### src/rtl/skew_feeder_pkg.sv
// Shared definitions for the systolic edge feeder: FSM state encoding and
// drain-length helper.
package skew_feeder_pkg;

  typedef enum logic [1:0] {
    ST_IDLE   = 2'd0,
    ST_STREAM = 2'd1,
    ST_FLUSH  = 2'd2,
    ST_DONE   = 2'd3
  } state_t;

  // Skew lines empty in lanes-1 cycles, then the wavefront crosses the array in lanes more.
  function automatic int flush_cycles(input int lanes);
    return (32'sd2 * lanes) - 32'sd1;
  endfunction

endpackage

### src/rtl/skew_line.sv
// Fixed-depth register chain that delays one operand lane; cleared by a
// synchronous active-high reset.
module skew_line #(
  parameter int DEPTH = 1,
  parameter int WIDTH = 8
) (
  input  logic             clock,
  input  logic             reset,
  input  logic [WIDTH-1:0] d,
  output logic [WIDTH-1:0] q
);

  logic [WIDTH-1:0] stage_r [DEPTH];

  // Shift chain: stage 0 captures the input, later stages follow.
  always_ff @(posedge clock) begin
    if (reset) begin
      for (int s = 0; s < DEPTH; s++) begin
        stage_r[s] <= {WIDTH{1'b0}};
      end
    end else begin
      stage_r[0] <= d;
      for (int s = 1; s < DEPTH; s++) begin
        stage_r[s] <= stage_r[s-1];
      end
    end
  end

  assign q = stage_r[DEPTH-1];

endmodule

### src/rtl/skew_feeder.sv
// Edge feeder for a LANES x LANES systolic MAC array: accepts operand beats,
// skews lane i by i cycles, zero-fills bubbles and the drain tail, pulses done.
module skew_feeder
  import skew_feeder_pkg::*;
#(
  parameter int LANES = 4,
  parameter int WIDTH = 8,
  parameter int KW    = 8
) (
  input  logic                   clock,
  input  logic                   reset,
  input  logic                   start,
  input  logic [KW-1:0]          k_len,
  input  logic                   in_valid,
  output logic                   in_ready,
  input  logic [LANES*WIDTH-1:0] in_data,
  output logic [LANES*WIDTH-1:0] lane_out,
  output logic                   busy,
  output logic                   done
);

  localparam int FLUSH_CYC = flush_cycles(LANES);
  localparam int FW        = $clog2(FLUSH_CYC);

  state_t                 state_r;
  state_t                 state_s;
  logic [KW-1:0]          k_len_r;
  logic [KW-1:0]          beat_cnt_r;
  logic [FW-1:0]          flush_cnt_r;
  logic                   accept_s;
  logic                   last_beat_s;
  logic                   flush_end_s;
  logic [LANES*WIDTH-1:0] feed_s;
  logic                   in_ready_s;
  logic                   busy_s;
  logic                   done_s;
  logic                   in_ready_r;
  logic                   busy_r;
  logic                   done_r;

  assign accept_s    = in_valid & in_ready_r;
  assign last_beat_s = accept_s & (beat_cnt_r == (k_len_r - KW'(1)));
  assign flush_end_s = (flush_cnt_r == FW'(FLUSH_CYC - 1));
  // Bubbles and every non-streaming cycle push zeros, which add nothing to the MACs.
  assign feed_s      = accept_s ? in_data : {(LANES*WIDTH){1'b0}};

  // State register.
  always_ff @(posedge clock) begin
    if (reset) begin
      state_r <= ST_IDLE;
    end else begin
      state_r <= state_s;
    end
  end

  // Next-state logic.
  always_comb begin
    state_s = state_r;
    case (state_r)
      ST_IDLE: begin
        if (start) begin
          state_s = (k_len != KW'(0)) ? ST_STREAM : ST_DONE;
        end else begin
          state_s = ST_IDLE;
        end
      end
      ST_STREAM: begin
        if (last_beat_s) begin
          state_s = ST_FLUSH;
        end else begin
          state_s = ST_STREAM;
        end
      end
      ST_FLUSH: begin
        if (flush_end_s) begin
          state_s = ST_DONE;
        end else begin
          state_s = ST_FLUSH;
        end
      end
      ST_DONE: state_s = ST_IDLE;
      default: state_s = ST_IDLE;
    endcase
  end

  // Beat and flush counters plus the latched transfer length.
  always_ff @(posedge clock) begin
    if (reset) begin
      k_len_r     <= KW'(0);
      beat_cnt_r  <= KW'(0);
      flush_cnt_r <= FW'(0);
    end else begin
      if ((state_r == ST_IDLE) && start) begin
        k_len_r    <= k_len;
        beat_cnt_r <= KW'(0);
      end else if (accept_s) begin
        beat_cnt_r <= beat_cnt_r + KW'(1);
      end
      flush_cnt_r <= (state_r == ST_FLUSH) ? (flush_cnt_r + FW'(1)) : FW'(0);
    end
  end

  // Output decode; in_ready follows the upcoming state so it is high in every STREAM cycle.
  always_comb begin
    in_ready_s = 1'b0;
    busy_s     = 1'b0;
    done_s     = 1'b0;
    if (state_s == ST_STREAM) begin
      in_ready_s = 1'b1;
    end else begin
      in_ready_s = 1'b0;
    end
    busy_s = (state_r != ST_IDLE);
    done_s = (state_r == ST_DONE);
  end

  // Output registers.
  always_ff @(posedge clock) begin
    if (reset) begin
      in_ready_r <= 1'b0;
      busy_r     <= 1'b0;
      done_r     <= 1'b0;
    end else begin
      in_ready_r <= in_ready_s;
      busy_r     <= busy_s;
      done_r     <= done_s;
    end
  end

  assign in_ready = in_ready_r;
  assign busy     = busy_r;
  assign done     = done_r;

  for (genvar i = 0; i < LANES; i++) begin : g_lane
    skew_line #(
      .DEPTH(i + 1),
      .WIDTH(WIDTH)
    ) u_line (
      .clock(clock),
      .reset(reset),
      .d    (feed_s[i*WIDTH +: WIDTH]),
      .q    (lane_out[i*WIDTH +: WIDTH])
    );
  end

endmodule

### config.mk
export PLATFORM = ihp-sg13g2
export DESIGN_NAME = skew_feeder
export DESIGN_NICKNAME = d
export VERILOG_FILES = /design/src/rtl/skew_feeder_pkg.sv /design/src/rtl/skew_line.sv /design/src/rtl/skew_feeder.sv
export SDC_FILE = /design/constraint.sdc
export NUM_CORES = 1
export LEC_CHECK = 0
export BUFFER_PORTS_ARGS = -buffer_cell sg13g2_buf_4
export CORE_MARGIN = 20
export CORE_UTILIZATION = 55
export DETAILED_ROUTE_END_ITERATION = 8
export PLACE_DENSITY = 0.81
export SETUP_SLACK_MARGIN = 0.05
export SYNTH_ARGS = -nofsm -noshare
export SYNTH_HDL_FRONTEND = slang
export SYNTH_HIERARCHICAL = 1
export SYNTH_SLANG_ARGS = --single-unit
### constraint.sdc
create_clock -name clock -period 1.3 [get_ports clock]
set_input_delay 0.26 -clock clock [delete_from_list [all_inputs] [get_ports clock]]
set_output_delay 0.26 -clock clock [all_outputs]
set_load 0.01 [all_outputs]
; ---- Word-level counts from Yosys, hierarchy flattened
; Memory sizes are Yosys's and may differ from the RTL's.
; Cells that the tools add are included.
[totals]
register_bits = 24
latch_bits = 0
ramBits = 80
romBits = 0
input_bits = 44
output_inout_bits = 35
word_cells = 60
mem_count = 4
[mem_list]
columns = memory, words, width, read_ports, rd_clocked_by_memory_dff, wr, line_no
row1 = g_lane[3].u_line.stage_r, 4, 8, 4, 0, 4, skew_line.sv:13  ; logic [WIDTH-1:0] stage_r [DEPTH];
row2 = g_lane[2].u_line.stage_r, 3, 8, 3, 0, 3, skew_line.sv:13
row3 = g_lane[1].u_line.stage_r, 2, 8, 2, 0, 2, skew_line.sv:13
row4 = g_lane[0].u_line.stage_r, 1, 8, 1, 0, 1, skew_line.sv:13
[op_classes]
n_addsub = 3
mul = 0
div_mod_pow = 0
order_cmp = 0
eq_ne = 6
shifts = 0
muxes = 21
n_bitwise = 12
n_reduce_logical = 7
[op_table]
columns = cell, count
row1 = $mux 8, 10
row2 = $mux 32, 1
row3 = $or 1x1->1, 9
row4 = $add 8x1->8 const B, 1
row5 = $eq 8x8->1, 1
row6 = $pmux 2 s4, 1
row7 = $reduce_bool 8->1, 1
row8 = $reduce_or 8->1, 1
row9 = $sub 8x1->8 const B, 1
row10 = $mux 1, 6
row11 = $mux 2, 3
row12 = $eq 2x1->1 const B, 2
row13 = $eq 2x2->1 const B, 2
row14 = $reduce_or 2->1, 2
row15 = $add 3x1->3 const B, 1
row16 = $eq 3x3->1 const B, 1
row17 = $and 1x1->1, 2
row18 = $logic_not 2->1, 1
row19 = $reduce_bool 2->1, 1
row20 = $logic_and 1x1->1, 1
row21 = $not 1->1, 1

; ---- Longest topological paths before layout
[logic_depth]
depth_word = 7
ltp_mapped = 5
ltp_nobuf = 5

; ---- Cells and area by module
; The synthesis kept the hierarchy.
[modules_own_cells]
columns = mod, instances, cells_per_inst, area_each_um2, seq_area_each_um2
row1 = skew_feeder, 1, 175, 2645.3, 1175.7
row2 = skew_line at g_lane[3].u_line, 1, 69, 2155.5, 1567.6
row3 = skew_line at g_lane[2].u_line, 1, 60, 1667.4, 1175.7
row4 = skew_line at g_lane[1].u_line, 1, 42, 1075.9, 783.8
row5 = skew_line at g_lane[0].u_line, 1, 17, 471.7, 391.9

; ---- Least setup slack after synthesis
; Ideal clock, no wire load.
[synth_timing]
kind = register to register
from = reg k_len_r[1]
to = reg state_r[0]
setup_ps = 119
arrival_time_ps = 1038
t_required_ps = 1181
setup_slack_ps = 143
stages_incl_launch_ff = 6
path_buffers = 0
synth_period_minus_slack_ps = 1157
path_cell_list = dfrbpq_1 or4_1 nor3_1 mux2_1 or4_1 a21o_1
[synth_via]
elab_chain_cells = 5
[synth_lines]
columns = element, line_no
row1 = from (decl), skew_feeder.sv:27  ; logic [KW-1:0] k_len_r;
row2 = from (signal assigned), skew_feeder.sv:94  ; k_len_r <= k_len;
row3 = $sub 8x1->8, skew_feeder.sv:42  ; assign last_beat_s = accept_s & (beat_cnt_r == (k_len_r - KW'(1)));
row4 = $eq 8x8->1, skew_feeder.sv:42
row5 = $and 1x1->1, skew_feeder.sv:42
row6 = $mux 2, skew_feeder.sv:68  ; if (last_beat_s) begin
row7 = $pmux 2 s4, skew_feeder.sv:59  ; case (state_r)
row8 = to (signal assigned), skew_feeder.sv:52  ; state_r <= state_s;
row9 = to (decl), skew_feeder.sv:25  ; state_t state_r;
; No other way between the ends.
; A chain may end at the register's enable or synchronous reset.

; ---- Worst setup path after layout
[layout_timing]
from = reg k_len_r[2]
to = reg state_r[1]
; Same word-level chain as after synthesis.

==> results.md <==
Drt:
- The length of the first detailed-routing pass in iterations is 4.
- The final routed wire length divided by cell count is 18.9 µm.
- The residual DRC count is 0.
- Summed over all layers, the routed wires come to 10600 µm.
- The via-per-instance ratio is between 4 and 5.
- The count of antenna-violating nets left after detailed routing is 0.
- The number of vias after detailed routing is roughly 2500.
- For this block, the initial DRC count from the detailed router was between 100 and 150.

Global routing:
- The overall track demand over capacity in global routing is 5.95%.
- The global-route wire length before repair is 17400 µm.
- The number of global-route vias before repair is ~2600.
- The initial antenna violation count is 0.
- Entering global routing, the biggest net connects 17 pins.
- Summed over all layers, the global routing overflow is 0.

Min path:
- The worst hold path belongs to the class in -> reg.
- The count of cells along the worst hold path is 2.
- The launch point of the worst hold path is reset.

Logic synthesis:
- The most common cell in the synthesized netlist is sg13g2_dfrbpq_1.
- The post-synthesis area per instance is 22.1 µm².
- The xor-xnor portion of the synthesized cell area is 2.72%.
- Synthesis inferred 104 register bits.
- The most used flip-flop cell after synthesis is sg13g2_dfrbpq_1.
- The number of distinct library cells after synthesis is 30.
- The post-synthesis sequential area ratio is 63.6%.
- By area the synthesized netlist is led by sg13g2_dfrbpq_1 64%, sg13g2_nor2b_2 9.5%, sg13g2_buf_16 4.5%.
- In the synthesized netlist, the cells that appear most often are 104 x sg13g2_dfrbpq_1, 60 x sg13g2_nor2b_2, 39 x sg13g2_and2_1, 27 x sg13g2_nor2b_1.
- The share of the synthesized area in compound gates (AO/OA/AOI/OAI) is 2.01%.
- After synthesis, the largest area contributor takes up between 60% and 70% of total cell area.
- The count of warnings emitted by yosys is 8.
- The post-synthesis simple-gate area fraction is 23.2%.
- The cell type contributing the most total cell area after synthesis is sg13g2_dfrbpq_1.
- After technology mapping, the gate count stands at 363.
- The summed instance area of the synthesized netlist is ~0.008 mm².
- The multiplexer area fraction after synthesis is 0.951%.
- After synthesis, the largest family of logic cells by area is simple AND/OR/NAND/NOR gates.

Clocking:
- TritonCTS built the clock tree.
- The CTS clock-pin slew for the worst setup and hold paths is 0.04 ns.
- Counting every sink on the clock net gives 104.
- The clock tree buffer depth is 2.
- The clock latency of the later-clocked register in the worst-skew pair is 0.33 ns.
- The number of levels in the clock H-tree is 4.
- The number of buffers inserted by hold repair at cts is 0.
- The number of clock buffers added by TritonCTS is 17.
- The root buffer cell is sg13g2_buf_4.

Final layout:
- Counting the fill cells in the layout gives about 600.
- Cells with a size suffix above 1 make up 29.4% of the layout.
- The count of nets after finishing is roughly 600.
- The number of antenna diodes in the final layout is 0.
- The area growth from synthesis to layout is 24.7%.

Floorplan:
- Measured along the x axis, the die boundary spans 161 µm.
- The die height is around 160 µm.
- The number of placement rows is 31.
- The area of the core is 0.0141 mm².
- The die area is 0.0258 mm².
- During I/O placement, the number of pins put on the boundary was 79.
- The number of tap cells inserted is 0.
- Once the floorplan was initialized, standard cells occupied 56.8% of the core.

Critical path:
- STA classifies the critical path startpoint as a flip-flop.
- The beginning of the critical path is k_len_r[2].
- The count of cells along the worst register-to-register path is 5.
- Along the worst path, the maximum fanout reaches 5.
- The reg-to-reg critical path startpoint is k_len_r[2].
- The classification of the worst setup path is reg -> reg.
- The required time reported for the critical path endpoint is around 1.5 ns.
- The critical path endpoint category is a flip-flop.
- Data arrives at the worst endpoint at 1.41 ns.

Outcome:
- The checks that failed: max-fanout violations.
- The flow ran to the end, but the final reports show violations.

Pwr:
- Summed over all cells, the static leakage comes to between 0.3 and 0.4 µW.
- Summing internal, switching and leakage power gives 6520 µW.
- The areal power density over the cells is between 600 and 700 mW/mm².
- The maximum vdd ir drop is 11.3 mV.

STA:
- For the final routed database, the setup TNS stands at 0 ns.
- Setup violations remaining at the end of the flow were counted as 0.
- The shortest period the worst path allows is 1.21 ns.
- The number of pins with negative max-slew slack in the final report is 0.
- In this run the tightest slew margin relative to its limit is 90.0%.
- After layout, the worst path uses between 90 and 100% of the clock period.
- The number of max-fanout violations in the final report is 1.
- At the pin with the least slew margin, the transition time is 0.250 ns.
- Clock skew on the completed layout was measured at 0.00219 ns.
- Setup repair after global routing left no endpoint under its margin.
- The achievable frequency is 0.826 GHz.
- The count of endpoints failing hold in the final timing report is 0.

Place:
- The final HPWL from detailed placement is 8440 µm.
- The number of port buffers is 78.
- The weighted congestion reported at the end of routability-driven placement is 0.512.

Flow run:
- The number of maximum-capacitance constraint violations is 0.
## power breakdown
group / internal, µW / switching (µW)
clock: 947 / 722
sequential: 4430 / 26.2
combinational: 220 / 177
total: 5600 / 925
## registers in the layout (all words and copies together) (netlist names)
name,cells
g_lane.u_line/stage_r,80
done,1
state_r,2
beat_cnt_r,8
busy,1
in_ready,1
k_len_r,8
flush_cnt_r,3
## metal layers
metal	up-vias	wire, µm	global-route usage, %	share of wire, %
Metal1	1505	-	-	-
Metal2	978	6730	17.3	64
Metal3	24	3750	7.74	35
Metal4	0	94	0	0.89
Metal5	-	0	0	0
## stage by stage
step           hold WS [ns]  instance area [µm²]  util, %  worst slack [ns]  cells
2_1_floorplan         0.243                 8730        -             0.143    462
3_3_place_gp          0.248                 9550     67.6             0.136    535
3_5_place_dp          0.252                 9550     67.6            0.0584    535
4_1_cts              0.0800                 9990     70.7            0.0749    560
5_1_grt              0.0662                10000     70.8            0.0544    561
6_report             0.0917                10000     70.8            0.0900    561
## layout by cell type, fill, tap and decap left out
master | Yosys | final
sg13g2_a21oi_1 | 9 | 9
sg13g2_buf_2 | 0 | 2
sg13g2_dfrbpq_1 | 104 | 104
sg13g2_or3_2 | 1 | 1
sg13g2_buf_8 | 0 | 17
sg13g2_mux2_2 | 2 | 2
sg13g2_nor4_2 | 2 | 2
sg13g2_tiehi | 5 | 104
sg13g2_and4_1 | 1 | 1
sg13g2_mux2_1 | 2 | 2
sg13g2_nor2_1 | 13 | 13
sg13g2_a21o_1 | 2 | 2
sg13g2_a22oi_1 | 2 | 2
sg13g2_nand2_1 | 21 | 21
sg13g2_nand3_1 | 1 | 1
sg13g2_xnor2_1 | 12 | 12
sg13g2_buf_1 | 21 | 22
sg13g2_or4_1 | 2 | 2
sg13g2_nor3_1 | 7 | 6
sg13g2_buf_4 | 1 | 80
sg13g2_or2_1 | 1 | 1
sg13g2_nand2b_1 | 3 | 3
sg13g2_nor2b_1 | 27 | 27
sg13g2_inv_1 | 7 | 15
sg13g2_and2_1 | 39 | 39
sg13g2_o21ai_1 | 2 | 2
sg13g2_a221oi_1 | 1 | 1
sg13g2_nor3_2 | 0 | 1
sg13g2_nand4_1 | 2 | 2
sg13g2_xor2_1 | 3 | 3
sg13g2_nor2b_2 | 60 | 60
sg13g2_nor4_1 | 2 | 2
## what timing repair did
item	in CTS	in global routing
setup buffers	0	1
pin swaps	0	1
gates resized for setup	1	0
hold endpoints to repair	0	0
endpoints found under the setup margin	1	1
## final timing paths
kind / end / slack (ns)
worst min register to register: g_lane[2].u_line/stage_r[0][21] / 0.26
worst max-delay path: state_r[1] / 0.09
worst max register to register: state_r[1] / 0.09
worst min-delay path: busy / 0.09
## layout make-up
class | count | area [µm²] | share of cell area, %
Inverter | 7 | 38.1 | 0.381
Clock buffer | 17 | 392 | 3.92
Sequential cell | 104 | 5090 | 51.0
Tie cell | 104 | 755 | 7.55
Timing Repair Buffer | 104 | 1350 | 13.5
Multi-Input combinational cell | 217 | 2320 | 23.3
Clock inverter | 8 | 43.5 | 0.436
## critical path: stages (launching register included)
cell	delay [ns]
sg13g2_dfrbpq_1	0.22
sg13g2_or4_1	0.24
sg13g2_nor3_2	0.09
sg13g2_mux2_1	0.19
sg13g2_or4_1	0.22
sg13g2_o21ai_1	0.11
## kinds of logic (layout without fill, tap and decap cells)
group	Yosys count	after routing
AO/OA/AOI/OAI	16	16
XOR/XNOR	15	15
buffers and inverters	37	136
flip-flops	104	104
multiplexers	4	4
other	5	104
AND/OR/NAND/NOR	182	182
Note: power is estimated with default switching activity, not from simulation.
